[config.mk]
export PLATFORM = asap7
export DESIGN_NAME = perceptron_trainer
export DESIGN_NICKNAME = d
export VERILOG_FILES = /design/src/rtl/perceptron_trainer.sv
export SDC_FILE = /design/constraint.sdc
export NUM_CORES = 1
export LEC_CHECK = 0
export BUFFER_PORTS_ARGS = -buffer_cell BUFx2_ASAP7_75t_R
export CAP_MARGIN = 10
export CORE_ASPECT_RATIO = 0.8
export CORE_UTILIZATION = 35
export CORNER = TC
export DETAILED_ROUTE_END_ITERATION = 8
export SYNTH_ARGS = -nofsm -noshare
export SYNTH_HDL_FRONTEND = slang
export SYNTH_SLANG_ARGS = --single-unit
export TNS_END_PERCENT = 50
[constraint.sdc]
# times in ps, capacitances in fF
create_clock -name clk -period 550 [get_ports clk]
set_clock_uncertainty 15 [all_clocks]
set_input_delay 82.5 -clock clk [delete_from_list [all_inputs] [get_ports clk]]
set_output_delay 82.5 -clock clk [all_outputs]
set_load 5 [all_outputs]
[src/rtl/perceptron_trainer.sv]
// rtl/perceptron_trainer.sv - sequences train/evaluate epochs over a stored sample set
// and scores an external perceptron until it converges or the epoch budget runs out.
module perceptron_trainer #(
    parameter int INPUT_UNITS = 2,
    parameter int NUM_SAMPLES = 4,
    parameter int EPOCHS      = 10,
    parameter int PRED_LAT    = 1,
    parameter int DATA_W      = 16,
    localparam int AW   = (NUM_SAMPLES > 1) ? $clog2(NUM_SAMPLES) : 1,
    localparam int EW   = $clog2(EPOCHS + 1),
    localparam int CNTW = $clog2(NUM_SAMPLES + 1)
) (
    input  logic                                clk,
    input  logic                                rst,
    input  logic                                start,
    input  logic                                load_valid,
    input  logic [AW-1:0]                       load_addr,
    input  logic [INPUT_UNITS-1:0][DATA_W-1:0]  load_values,
    input  logic [DATA_W-1:0]                   load_expected,
    input  logic [DATA_W-1:0]                   learning_rate_in,
    output logic [INPUT_UNITS-1:0][DATA_W-1:0]  values,
    output logic [DATA_W-1:0]                   expected,
    output logic                                training,
    output logic [DATA_W-1:0]                   learning_rate,
    input  logic [DATA_W-1:0]                   prediction,
    output logic                                busy,
    output logic                                done,
    output logic                                converged,
    output logic [EW-1:0]                       epoch,
    output logic [CNTW-1:0]                     correct
);

    localparam int IW = $clog2(NUM_SAMPLES + PRED_LAT + 1);

    typedef enum logic [1:0] {S_IDLE, S_TRAIN, S_EVAL, S_DONE} state_t;

    state_t state_q, state_d;
    logic [IW-1:0] idx_q, idx_d;
    logic [NUM_SAMPLES-1:0][INPUT_UNITS-1:0][DATA_W-1:0] store_vals_q, store_vals_d;
    logic [NUM_SAMPLES-1:0][DATA_W-1:0] store_exp_q, store_exp_d;
    logic [PRED_LAT-1:0][DATA_W-1:0] exp_pipe_q, exp_pipe_d;
    logic [PRED_LAT-1:0] vld_pipe_q, vld_pipe_d;

    logic [INPUT_UNITS-1:0][DATA_W-1:0] values_q, values_d;
    logic [DATA_W-1:0] expected_q, expected_d;
    logic [DATA_W-1:0] learning_rate_q, learning_rate_d;
    logic training_q, training_d;
    logic busy_q, busy_d;
    logic done_q, done_d;
    logic converged_q, converged_d;
    logic [EW-1:0] epoch_q, epoch_d;
    logic [CNTW-1:0] correct_q, correct_d;

    logic match;
    logic [EW-1:0] epoch_inc;
    logic [CNTW-1:0] correct_inc;

    always_comb begin
        state_d         = state_q;
        idx_d           = idx_q;
        store_vals_d    = store_vals_q;
        store_exp_d     = store_exp_q;
        learning_rate_d = learning_rate_q;
        converged_d     = converged_q;
        epoch_d         = epoch_q;
        correct_d       = correct_q;
        values_d        = '0;
        expected_d      = '0;

        if (state_q == S_IDLE && load_valid && int'(load_addr) < NUM_SAMPLES) begin
            store_vals_d[load_addr] = load_values;
            store_exp_d[load_addr]  = load_expected;
        end

        // Expected targets travel alongside the perceptron's latency so they line up with prediction.
        exp_pipe_d[0] = expected_q;
        vld_pipe_d[0] = (state_q == S_EVAL) && (idx_q < IW'(NUM_SAMPLES));
        for (int i = 1; i < PRED_LAT; i++) begin
            exp_pipe_d[i] = exp_pipe_q[i-1];
            vld_pipe_d[i] = vld_pipe_q[i-1];
        end

        match       = vld_pipe_q[PRED_LAT-1] && (prediction == exp_pipe_q[PRED_LAT-1]);
        correct_inc = correct_q + CNTW'(match);
        epoch_inc   = epoch_q + EW'(1);

        case (state_q)
            S_IDLE: begin
                if (start) begin
                    state_d         = S_TRAIN;
                    idx_d           = '0;
                    learning_rate_d = learning_rate_in;
                    epoch_d         = '0;
                    correct_d       = '0;
                    converged_d     = 1'b0;
                end
            end
            S_TRAIN: begin
                if (idx_q == IW'(NUM_SAMPLES - 1)) begin
                    state_d   = S_EVAL;
                    idx_d     = '0;
                    correct_d = '0;
                end else begin
                    idx_d = idx_q + IW'(1);
                end
            end
            S_EVAL: begin
                correct_d = correct_inc;
                if (idx_q == IW'(NUM_SAMPLES + PRED_LAT - 1)) begin
                    idx_d   = '0;
                    epoch_d = epoch_inc;
                    if (correct_inc == CNTW'(NUM_SAMPLES)) begin
                        converged_d = 1'b1;
                        state_d     = S_DONE;
                    end else if (epoch_inc == EW'(EPOCHS)) begin
                        state_d = S_DONE;
                    end else begin
                        state_d = S_TRAIN;
                    end
                end else begin
                    idx_d = idx_q + IW'(1);
                end
            end
            S_DONE:  state_d = S_IDLE;
            default: state_d = S_IDLE;
        endcase

        training_d = (state_d == S_TRAIN);
        busy_d     = (state_d == S_TRAIN) || (state_d == S_EVAL);
        done_d     = (state_d == S_DONE);
        // Outputs are decoded from the next state so they land in the same cycle as the state they describe.
        if (training_d || (state_d == S_EVAL && idx_d < IW'(NUM_SAMPLES))) begin
            values_d   = store_vals_d[idx_d[AW-1:0]];
            expected_d = store_exp_d[idx_d[AW-1:0]];
        end
    end

    always_ff @(posedge clk or negedge rst) begin
        if (!rst) begin
            state_q         <= S_IDLE;
            idx_q           <= '0;
            store_vals_q    <= '0;
            store_exp_q     <= '0;
            exp_pipe_q      <= '0;
            vld_pipe_q      <= '0;
            values_q        <= '0;
            expected_q      <= '0;
            learning_rate_q <= '0;
            training_q      <= 1'b0;
            busy_q          <= 1'b0;
            done_q          <= 1'b0;
            converged_q     <= 1'b0;
            epoch_q         <= '0;
            correct_q       <= '0;
        end else begin
            state_q         <= state_d;
            idx_q           <= idx_d;
            store_vals_q    <= store_vals_d;
            store_exp_q     <= store_exp_d;
            exp_pipe_q      <= exp_pipe_d;
            vld_pipe_q      <= vld_pipe_d;
            values_q        <= values_d;
            expected_q      <= expected_d;
            learning_rate_q <= learning_rate_d;
            training_q      <= training_d;
            busy_q          <= busy_d;
            done_q          <= done_d;
            converged_q     <= converged_d;
            epoch_q         <= epoch_d;
            correct_q       <= correct_d;
        end
    end

    assign values        = values_q;
    assign expected      = expected_q;
    assign training      = training_q;
    assign learning_rate = learning_rate_q;
    assign busy          = busy_q;
    assign done          = done_q;
    assign converged     = converged_q;
    assign epoch         = epoch_q;
    assign correct       = correct_q;

endmodule

==> out/metrics.yaml, run 1 <==
status:
  status: "complete, no violations"
setup_path:
  required_ps: 612
  r2r_slack_ps: 100
  ff2ff_path_depth: 9
  arrival_ps: 512
  end_kind: "register"
  r2r-end: "values[26]$_DFF_PN0_"
  critPathKind: "reg2reg"
  cp_max_fo: 32
  cp-start-kind: "register"
  timing.rr.start: "state_q[0]$_DFF_PN0_"
finish:
  fin_util_pct: 41.3
  drive_gt1_share_pct: 38.5
  area_growth_pct: 16.4
  diodes: 0
  fin_nets: 1809
synth:
  syn_inst: 1327
  synth_seq_cells: 289
  yosysWarnings: 1
  synth_area_leader_cell: "DFFASRHQNx1"
  syn_area_sq_um: 204
  synth_cell_types: 32
  synthTopCellsByArea: "DFFASRHQNx1 (54%), OA21x2 (10%), NAND2x1 (8.6%), OA211x2 (5.9%), AO21x1 (5.1%)"
  synth_area_per_cell_sq_um: 0.154
  yosysSeqAreaShare_pct: 53.7
  synth.top_cell.area_share_pct: 53.7
pwr:
  power_frac_clock_pct: 14.0
  internal_power_w: 0.00237
  seq_power_share_pct: 33.7
  leakage_nw: 156
  total_power_w: 0.00356
  peakVddDrop_v: 0.00606
  switchingPower_w: 0.00119
  netSwitchingFraction_pct: 33.5
  power.density_mw_per_mm2: 15000
  combPwrFrac_pct: 52.2
flow_run:
  maxCapViolCount: 0
routing:
  drt_iter0_drc: 407
  drc: 0
  dr.pass1.iters: 4
  dr_total_vias: 13695
  ant_nets: 0
  viasPerCell: 7.09
  finalWirelength_um: 4350
  wl_per_cell_um: 2.25
cts:
  cts_tree: "done"
  post_cts_resized: 0
  clk_latency_ps: 90
  post-cts-setup-buffer-count: 0
  cts_root_buffer: "BUFx8"
  cts_buffers: 18
  cts-hold-fix-buffers: 2
  cts.path.max_buffers: 3
  clk_pin_slew_worst_paths_ps: 17
  cts-htree-levels: 1
  cts_num_sinks: 289
timing:
  fmax_mhz: 2220
  finalCriticalPeriod_ps: 450
  rsz0062_at_grt: "no"
  tightest_slew_ps: 282
  slew_headroom_pct: 11.9
  setup_ws_ps: 100
  slew_viol_final: 0
  setup_tns_ps: 0
  final-hold-violation-count: 0
  final-setup-viol-count: 0
  hold_slack_ps: 7.52
  fin_crit_sh_pct: 81.7
placed_design:
  dp_hpwl_um: 2680
  place_ws_ps: 92.0
  gp_congestion: 0.540
  port-buffer-count: 160
min_path:
  hold_class: "in2reg"
  holdPathEnd: "store_vals_q[40]$_DFF_PN0_"
  worstHoldStart: "load_values[8]"
  hold_path_depth: 2
floorplanning:
  rows: 79
  die_area_sq_um: 684
  initial_core_util_pct: 35.5
  io_pins: 161
  die_w_um: 29.0
  core_sq_um: 575
  fp.dieH_um: 23.6
global_routing:
  grt_pass1_vias: 12037
  grt_use_total_pct: 7.48
  grt_max_degree: 101
  grt_pass1_wl_um: 6690
  grt_overflow: 0
## Yosys cell counts, drive strengths merged
master / n
DFFASRHQN: 289
OA21: 205
NAND2: 201
AO21: 118
OA211: 104
BUF: 94
OR2: 90
INV: 88
AND3: 49
AND2: 29
OR3: 15
XNOR2: 14
NOR2: 7
OAI21: 4
OR4: 4
AND4: 3
OR5: 3
AO221: 2
AOI21: 2
AO211: 1
AO31: 1
NAND3: 1
OA31: 1
OAI22: 1
TIEHI: 1
## placed cells by master, fill, tap and decap left out, types with 4 or more instances in the layout
master and count:
AND3x2 15, OR4x1 4, INVx1 86, BUFx10 7
AND2x4 4, NOR2x1 7, XNOR2x2 7, XNOR2x1 7
BUFx2 164, BUFx16f 16, DFFASRHQNx1 289, BUFx8 7
NAND2x1 201, TIEHIx1 289, OAI21x1 4, AND3x1 34
OR3x1 15, OR2x2 90, BUFx6f 14, OA211x2 104
OA21x2 205, AND2x2 25, AO21x1 118
## through the flow
stage               instance area [sq um]  std cells
global route                          237       1932
finish                                237       1932
global placement                      230       1898
floorplan                             217       1615
CTS                                   237       1931
detailed placement                    230       1898
## cells by family (layout without fill, tap and decap cells)
family,Yosys count,in the layout,share of synthesized area (%)
compound gates,439,439,22.2
simple gates,402,402,17.6
flops,289,289,53.7
buf+inv,182,301,5.40
xor+xnor,14,14,1.15
other cells,1,289,0.0214
## layout make-up
class | instances | area (sq um)
fillers | 2876 | 337
flip-flops and latches | 289 | 110
multi-input cells | 855 | 83.4
repair buffers | 182 | 14.7
tie cells | 289 | 12.6
clock buffers | 29 | 7.35
well taps | 198 | 5.77
inverters | 88 | 3.88
clock inverters | 2 | 0.175
## worst max path at each step
stage,startpoint,endpoint,slack [ps],cells past startpoint
2_1_floorplan,prediction[11],expected[0]$_DFF_PN0_,170,9
3_3_place_gp,prediction[11],values[20]$_DFF_PN0_,97,9
3_5_place_dp,prediction[11],values[12]$_DFF_PN0_,92,9
4_1_cts,state_q[1]$_DFF_PN0_,expected[4]$_DFF_PN0_,107,8
5_1_grt,state_q[0]$_DFF_PN0_,values[29]$_DFF_PN0_,91,9
6_report,state_q[0]$_DFF_PN0_,values[26]$_DFF_PN0_,100,9
## power groups by stage
stage	combinational (W)	sequential, W	clock, W
CTS	0.00187	0.00121	0.000509
floorplan	0.00165	0.00119	0
global placement	0.00186	0.00122	0
global route	0.00195	0.00122	0.000529
finish	0.00186	0.00120	0.000501
detailed placement	0.00187	0.00122	0
## worst max-delay path: stages, from the launching register on
cell and delay [ps]:
DFFASRHQNx1 104, INVx1 44, AO211x2 34, AO31x2 25, INVx2 37, BUFx6f 45
OA211x2 49, AO21x1 22, OR2x2 23, AND3x2 19
## state kept, by name, summed over array words and instances (netlist names)
signal / cells
busy: 1
converged: 1
correct: 3
done: 1
epoch: 4
exp_pipe_q: 16
expected: 16
idx_q: 3
learning_rate: 16
state_q: 2
store_exp_q: 64
store_vals_q: 128
training: 1
values: 32
vld_pipe_q: 1
## layer usage
| layer | track usage, % | wire, um | up-vias |
|---|---|---|---|
| M7 | 0 | 0 | - |
| M6 | 0 | 0 | 0 |
| M5 | 1.60 | 152 | 2 |
| M4 | 2.06 | 361 | 126 |
| M3 | 14.1 | 2000 | 708 |
| M2 | 19.2 | 1830 | 7922 |
| M1 | - | - | 4937 |
Power figures use the tool's default switching activity.
==> run 2: changes to the inputs <==
==> constraint.sdc (replaced) <==
# times in ps, capacitances in fF
create_clock -name clk -period 430 [get_ports clk]
set_clock_uncertainty 15 [all_clocks]
set_input_delay 64.5 -clock clk [delete_from_list [all_inputs] [get_ports clk]]
set_output_delay 64.5 -clock clk [all_outputs]
set_load 5 [all_outputs]
==> run 2 against run 1 <==
Non-clock buffer count increased by 82. Clock power increased by 24%. Setup slack worse by 130 ps. The flow now finishes with violations (setup timing). Sequential power up 28%. Largest cell class unchanged. Sequential cell count unchanged. Critical endpoint is now expected[1]$_DFF_PN0_. Worst hold slack better by 0.11 ps. Die area unchanged. Register-to-register slack worse by 130 ps.
==> out/metrics.yaml, run 2 (same netlist as run 1, synthesis figures left out) <==
routing:
  dr_total_vias: 13990  # was 13695
  dr.pass1.iters: 4  # unchanged
  m3WireLength_um: 2100  # was 2000 um
  m2Wirelength_um: 1860  # was 1830 um
  ant_nets: 0  # unchanged
  finalWirelength_um: 4460  # was 4350 um
  drc: 0  # unchanged
  viasPerCell: 6.95  # was 7.09
  drt_iter0_drc: 347  # was 407
  wl_per_cell_um: 2.21  # was 2.25 um
  wl_m4_um: 337  # was 361 um
timing:
  fin_crit_sh_pct: 106  # was 81.7%
  slew_viol_final: 0  # unchanged
  setup_tns_ps: -342  # was 0 ps
  rsz0062_at_grt: "no"  # unchanged
  fmax_mhz: 2190  # was 2220 MHz
  slew_headroom_pct: 48.0  # was 11.9%
  final-setup-viol-count: 19  # was 0
  tightest_slew_ps: 166  # was 282 ps
  final-hold-violation-count: 0  # unchanged
  finalCriticalPeriod_ps: 456  # was 450 ps
  setup_ws_ps: -25.7  # was 100 ps
pwr:
  peakVddDrop_v: 0.00659  # was 0.00606 V
  total_power_w: 0.00458  # was 0.00356 W
  power_frac_clock_pct: 13.5  # was 14.0%
  combPwrFrac_pct: 53.0  # was 52.2%
  power.density_mw_per_mm2: 18700  # was 15000 mW/mm^2
  switchingPower_w: 0.00155  # was 0.00119 W
  leakage_nw: 166  # was 156 nW
  internal_power_w: 0.00303  # was 0.00237 W
  netSwitchingFraction_pct: 33.8  # was 33.5%
  seq_power_share_pct: 33.5  # was 33.7%
status:
  status: "complete, but fails checks"  # was complete, no violations
  violations: "setup timing"
setup_path:
  cp_max_fo: 94  # was 32
  arrival_ps: 518  # was 512 ps
  critPathKind: "reg2reg"  # unchanged
  path_buf_inv: 3  # unchanged
  required_ps: 492  # was 612 ps
  crit_slowest_cell: "DFFASRHQNx1"  # unchanged
  cp-start-kind: "register"  # unchanged
  crit_family: "compound AO/OA/AOI/OAI gates"  # unchanged
  crit_path_max_incr_delay_ps: 88  # was 104 ps
  path_cells: "INVx1 > AO211x2 > AO31x2 > INVx2 > BUFx10 > OA211x2 > AO21x1 > OR2x2 > AND3x2"  # was INVx1 > AO211x2 > AO31x2 > INVx2 > BUFx6f > OA211x2 > AO21x1 > OR2x2 > AND3x2
  end_kind: "register"  # unchanged
floorplanning:
  initial_core_util_pct: 35.5  # unchanged
  io_pins: 161  # unchanged
  fp.dieH_um: 23.6  # unchanged
  rows: 79  # unchanged
  core_sq_um: 575  # unchanged
  die_area_sq_um: 684  # unchanged
  die_w_um: 29.0  # unchanged
finish:
  ff_latch_area_sq_um: 110  # unchanged
  mostFrequentLayoutCells: "DFFASRHQNx1 (289), TIEHIx1 (289), BUFx2 (229)"  # was DFFASRHQNx1 (289), TIEHIx1 (289), OA21x2 (205)
  multi_input_area_sq_um: 83.4  # unchanged
  largest_register_ffs: 128  # unchanged
  largest_register: "store_vals_q"  # unchanged
  fin_nets: 1891  # was 1809
  area_growth_pct: 19.8  # was 16.4%
  drive_gt1_share_pct: 41.3  # was 38.5%
  diodes: 0  # unchanged
  fill_cells: 2855  # was 2876
cts:
  clk_pin_slew_worst_paths_ps: 19  # was 17 ps
  cts_root_buffer: "BUFx8"  # unchanged
  cts_num_sinks: 289  # unchanged
  cts.path.max_buffers: 3  # unchanged
  clk_latency_ps: 89  # was 90 ps
  cts-htree-levels: 1  # unchanged
  cts_tree: "done"  # unchanged
  cts_buffers: 18  # unchanged
global_routing:
  grt_overflow: 0  # unchanged
  grt_use_total_pct: 7.75  # was 7.48%
  grt_pass1_vias: 12775  # was 12037
  grt_pass1_wl_um: 6970  # was 6690 um
  grt_max_degree: 97  # was 101
placed_design:
  gp_congestion: 0.553  # was 0.540
  port-buffer-count: 160  # unchanged
  dp_hpwl_um: 2760  # was 2680 um
min_path:
  hold_class: "in2reg"  # unchanged
flow_run:
  maxCapViolCount: 0  # unchanged
-- run 2: cell types whose count changed in the layout (fill, tap and decap cells not counted) --
cell          previous run  this run
BUFx2                  164       229
BUFx3                    3        14
INVx3                    1         4
BUFx24                   0         2
BUFx8                    7         5
BUFx6f                  14        15
CKINVDCx5p33             0         1
INVx4                    0         1
-- run 2: metrics by stage --
| stage | util [%] | cells | cell area (sq um) | hold WS, ps | setup slack [ps] |
|---|---|---|---|---|---|
| floorplan | - | 1615 | 217 | 28.3 | 62.9 |
| detailed placement | 40.4 | 1913 | 232 | 35.9 | 20.9 |
| global placement | 40.4 | 1913 | 232 | 36.4 | 25.1 |
| CTS | 42.5 | 2014 | 244 | 4.58 | 28.2 |
| global route | 42.5 | 2014 | 244 | 2.59 | 1.81 |
| finish | 42.5 | 2014 | 244 | 7.63 | -25.7 |
-- run 2: final cells by class --
| type | instances | area share (%) |
|---|---|---|
| clock inverter | 7 | 0.328 |
| multi-input combinational | 855 | 34.1 |
| timing repair buffer | 264 | 8.95 |
| tap | 198 | 2.36 |
| tie | 289 | 5.17 |
| sequential | 289 | 44.8 |
| clock buffer | 24 | 2.68 |
| inverter | 88 | 1.59 |
-- run 2: power by group through the flow --
stage	Clock [W]	Combinational, W	Sequential [W]
floorplan	0	0.00210	0.00152
global placement	0	0.00240	0.00156
detailed placement	0	0.00241	0.00156
CTS	0.000630	0.00243	0.00154
global route	0.000654	0.00254	0.00155
finish	0.000620	0.00242	0.00153
-- run 2: worst reg2reg max path, stage delays in order (launching register included) --
cell and delay, ps:
DFFASRHQNx1 88, INVx1 38, AO211x2 33, AO31x2 26, INVx2 13, BUFx10 36, OA211x2 131, AO21x1 24
OR2x2 23, AND3x2 19
-- run 2: timing repair --
item | CTS | global route
endpoints found under the hold margin | 279 | 0
hold buffers | 70 | 0
setup buffers | 0 | 0
-- run 2: metal layers --
layer / global-route usage, % / share of wire (%) / vias up
M2: 19.7 / 42 / 8084
M1: - / - / 5101
M7: 0 / 0 / -
M3: 15.1 / 47 / 677
M4: 1.68 / 7.6 / 128
M5: 1.70 / 3.7 / 0
M6: 0 / 0 / 0
-- run 2: final timing paths --
kind / endpoint / startpoint / slack, ps / cells after the start
hold / removal: store_vals_q[50]$_DFF_PN0_ / load_values[18] / 8 / 3
min in group asynchronous: store_exp_q[44]$_DFF_PN0_ / rst / 11 / 4
setup / recovery: expected[1]$_DFF_PN0_ / state_q[0]$_DFF_PN0_ / -26 / 9
setup reg to reg: expected[1]$_DFF_PN0_ / state_q[0]$_DFF_PN0_ / -26 / 9
max in group asynchronous: values[18]$_DFF_PN0_ / rst / 289 / 5
hold reg to reg: exp_pipe_q[7]$_DFF_PN0_ / expected[7]$_DFF_PN0_ / 27 / 1
==> run 3: changes to the inputs <==
--- a/config.mk
+++ b/config.mk
@@ -11,6 +11,7 @@
 export CORE_UTILIZATION = 35
 export CORNER = TC
 export DETAILED_ROUTE_END_ITERATION = 8
+export HOLD_SLACK_MARGIN = 15.0
 export SYNTH_ARGS = -nofsm -noshare
 export SYNTH_HDL_FRONTEND = slang
 export SYNTH_SLANG_ARGS = --single-unit
==> run 3 against run 2 <==
Global-route usage grew 0.30 points. Fmax grew 1.0%. Final area grew 1.9%. Critical endpoint unchanged. Largest cell class unchanged. Largest power group unchanged. Sequential share of layout area shrank 0.84 points. Critical path type unchanged. Register-to-register slack gained 5 ps. The run still ends with setup timing unresolved.
==> out/metrics.yaml, run 3 (same netlist as run 1, synthesis figures left out) <==
finish:
  final_cells: 2078  # was 2014
  final_common_cell: "BUFx2"
  stdcell_area_sq_um: 249  # was 244 sq um
  diodes: 0  # unchanged
  largest_register: "store_vals_q"  # unchanged
  mostFrequentLayoutCells: "BUFx2 (293), DFFASRHQNx1 (289), TIEHIx1 (289)"  # was DFFASRHQNx1 (289), TIEHIx1 (289), BUFx2 (229)
  area_growth_pct: 22.1  # was 19.8%
  fin_nets: 1955  # was 1891
  drive_gt1_share_pct: 43.3  # was 41.3%
  largest_register_ffs: 128  # unchanged
global_routing:
  grt_pass1_wl_um: 7210  # was 6970 um
  grt_pass1_vias: 13160  # was 12775
  grt_max_degree: 97  # unchanged
  grt_overflow: 0  # unchanged
  grt_use_total_pct: 8.05  # was 7.75%
placed_design:
  port-buffer-count: 160  # unchanged
  dp.cells: 1913  # unchanged
  gp_congestion: 0.553  # unchanged
  dp_hpwl_um: 2760  # unchanged
  place_area_sq_um: 232  # unchanged
cts:
  cts_root_buffer: "BUFx8"  # unchanged
  post-cts-setup-buffer-count: 0  # unchanged
  cts_tree: "done"  # unchanged
  cts_buffers: 18  # unchanged
  clk_latency_ps: 89  # about the same
  cts_num_sinks: 289  # unchanged
  cts.path.max_buffers: 3  # unchanged
  cts-htree-levels: 1  # unchanged
  clk_pin_slew_worst_paths_ps: 17  # was 19 ps
floorplanning:
  initial_core_util_pct: 35.5  # unchanged
  core_sq_um: 575  # unchanged
  fp.dieH_um: 23.6  # unchanged
  die_w_um: 29.0  # unchanged
  rows: 79  # unchanged
  io_pins: 161  # unchanged
  die_area_sq_um: 684  # unchanged
routing:
  drt_iter0_drc: 326  # was 347
  ant_nets: 0  # unchanged
  finalWirelength_um: 4630  # was 4460 um
  dr.pass1.iters: 4  # unchanged
  viasPerCell: 6.92  # was 6.95
  wl_m4_um: 374  # was 337 um
  wl_per_cell_um: 2.23  # was 2.21 um
  m2Wirelength_um: 1900  # was 1860 um
  dr_total_vias: 14383  # was 13990
  drc: 0  # unchanged
  m3WireLength_um: 2190  # was 2100 um
timing:
  final-setup-viol-count: 17  # was 19
  fin_crit_sh_pct: 105  # was 106%
  slew_headroom_pct: 50.8  # was 48.0%
  tightest_slew_ps: 157  # was 166 ps
  finalCriticalPeriod_ps: 451  # was 456 ps
  slew_viol_final: 0  # unchanged
  fmax_mhz: 2220  # was 2190 MHz
  rsz0062_at_grt: "no"  # unchanged
  setup_ws_ps: -21.2  # was -25.7 ps
  final-hold-violation-count: 0  # unchanged
flow_run:
  maxCapViolCount: 0  # unchanged
pwr:
  switchingPower_w: 0.00155  # about the same
  power.density_mw_per_mm2: 18400  # was 18700 mW/mm^2
  combPwrFrac_pct: 53.1  # was 53.0%
  netSwitchingFraction_pct: 33.8  # about the same
  power_frac_clock_pct: 13.5  # about the same
  leakage_nw: 170  # was 166 nW
  peakVddDrop_v: 0.00662  # was 0.00659 V
  internal_power_w: 0.00304  # was 0.00303 W
  total_power_w: 0.00459  # was 0.00458 W
  seq_power_share_pct: 33.4  # was 33.5%
setup_path:
  path_cells: "INVx1 > AO211x2 > AO31x2 > INVx2 > BUFx10 > OA211x2 > AO21x1 > OR2x2 > AND3x2"  # unchanged
  critPathKind: "reg2reg"  # unchanged
  required_ps: 492  # about the same
  cp_max_fo: 94  # unchanged
  r2r_slack_ps: -21  # was -26 ps
  arrival_ps: 513  # was 518 ps
  end_kind: "register"  # unchanged
  crit_slowest_cell: "DFFASRHQNx1"  # unchanged
  cp-start-kind: "register"  # unchanged
  crit_path_max_incr_delay_ps: 88  # about the same
status:
  status: "complete, but fails checks"  # unchanged
  violations: "setup timing"  # unchanged
min_path:
  hold_class: "in2reg"  # unchanged
[run 3: changes by cell type in the layout (fill, tap and decap cells not counted)]
cell / before / now
BUFx2: 229 / 293
[run 3: critical path, delay by kind of cell, from the launching register on]
family                 cells  cell delay (ps)
AO/OA/AOI/OAI              4              163
flip-flops                 1               88
buffers and inverters      3               85
AND/OR/NAND/NOR            2               42
[run 3: worst paths after layout]
check,depth (start not counted),start,to
setup / recovery,9,state_q[0]$_DFF_PN0_,expected[1]$_DFF_PN0_
hold / removal,3,start,busy$_DFF_PN0_
setup reg to reg,9,state_q[0]$_DFF_PN0_,expected[1]$_DFF_PN0_
hold reg to reg,1,expected[7]$_DFF_PN0_,exp_pipe_q[7]$_DFF_PN0_
max in group asynchronous,4,rst,values[18]$_DFF_PN0_
min in group asynchronous,4,rst,store_vals_q[103]$_DFF_PN0_
[run 3: layout make-up]
class / instances / area, sq um
fill: 2908 / 326
multi-input combinational: 855 / 83.4
inverter: 88 / 3.88
sequential: 289 / 110
tap: 198 / 5.77
clock buffer: 24 / 6.55
clock inverter: 7 / 0.802
tie: 289 / 12.6
timing repair buffer: 328 / 26.5
[run 3: power by group through the flow]
stage,registers (W),clock network (W),logic [W]
global route,0.00155,0.000653,0.00255
detailed placement,0.00156,0,0.00241
global placement,0.00156,0,0.00240
finish,0.00153,0.000621,0.00244
CTS,0.00154,0.000630,0.00244
floorplan,0.00152,0,0.00210
[run 3: what timing repair did]
action / CTS / global route
hold buffers: 134 / 0
hold endpoints to repair: 279 / 0
endpoints found under the setup margin: 0 / 0
[run 3: layer usage]
layer	part of all wire [%]	GRT usage [%]
M2	41	20.4
M7	0	0
M5	3.6	1.73
M3	47	15.7
M6	0	0
M4	8.1	1.76
[run 3: per-stage QoR]
| stage | util (%) | TNS (ps) | worst slack (ps) | hold WS, ps |
|---|---|---|---|---|
| 3_3_place_gp | 40.4 | 0 | 25.1 | 36.4 |
| 6_report | 43.4 | -244 | -21.2 | 20.1 |
| 3_5_place_dp | 40.4 | 0 | 20.9 | 35.9 |
| 2_1_floorplan | - | 0 | 62.9 | 28.3 |
| 5_1_grt | 43.4 | 0 | 1.80 | 17.2 |
| 4_1_cts | 43.4 | 0 | 28.2 | 16.1 |
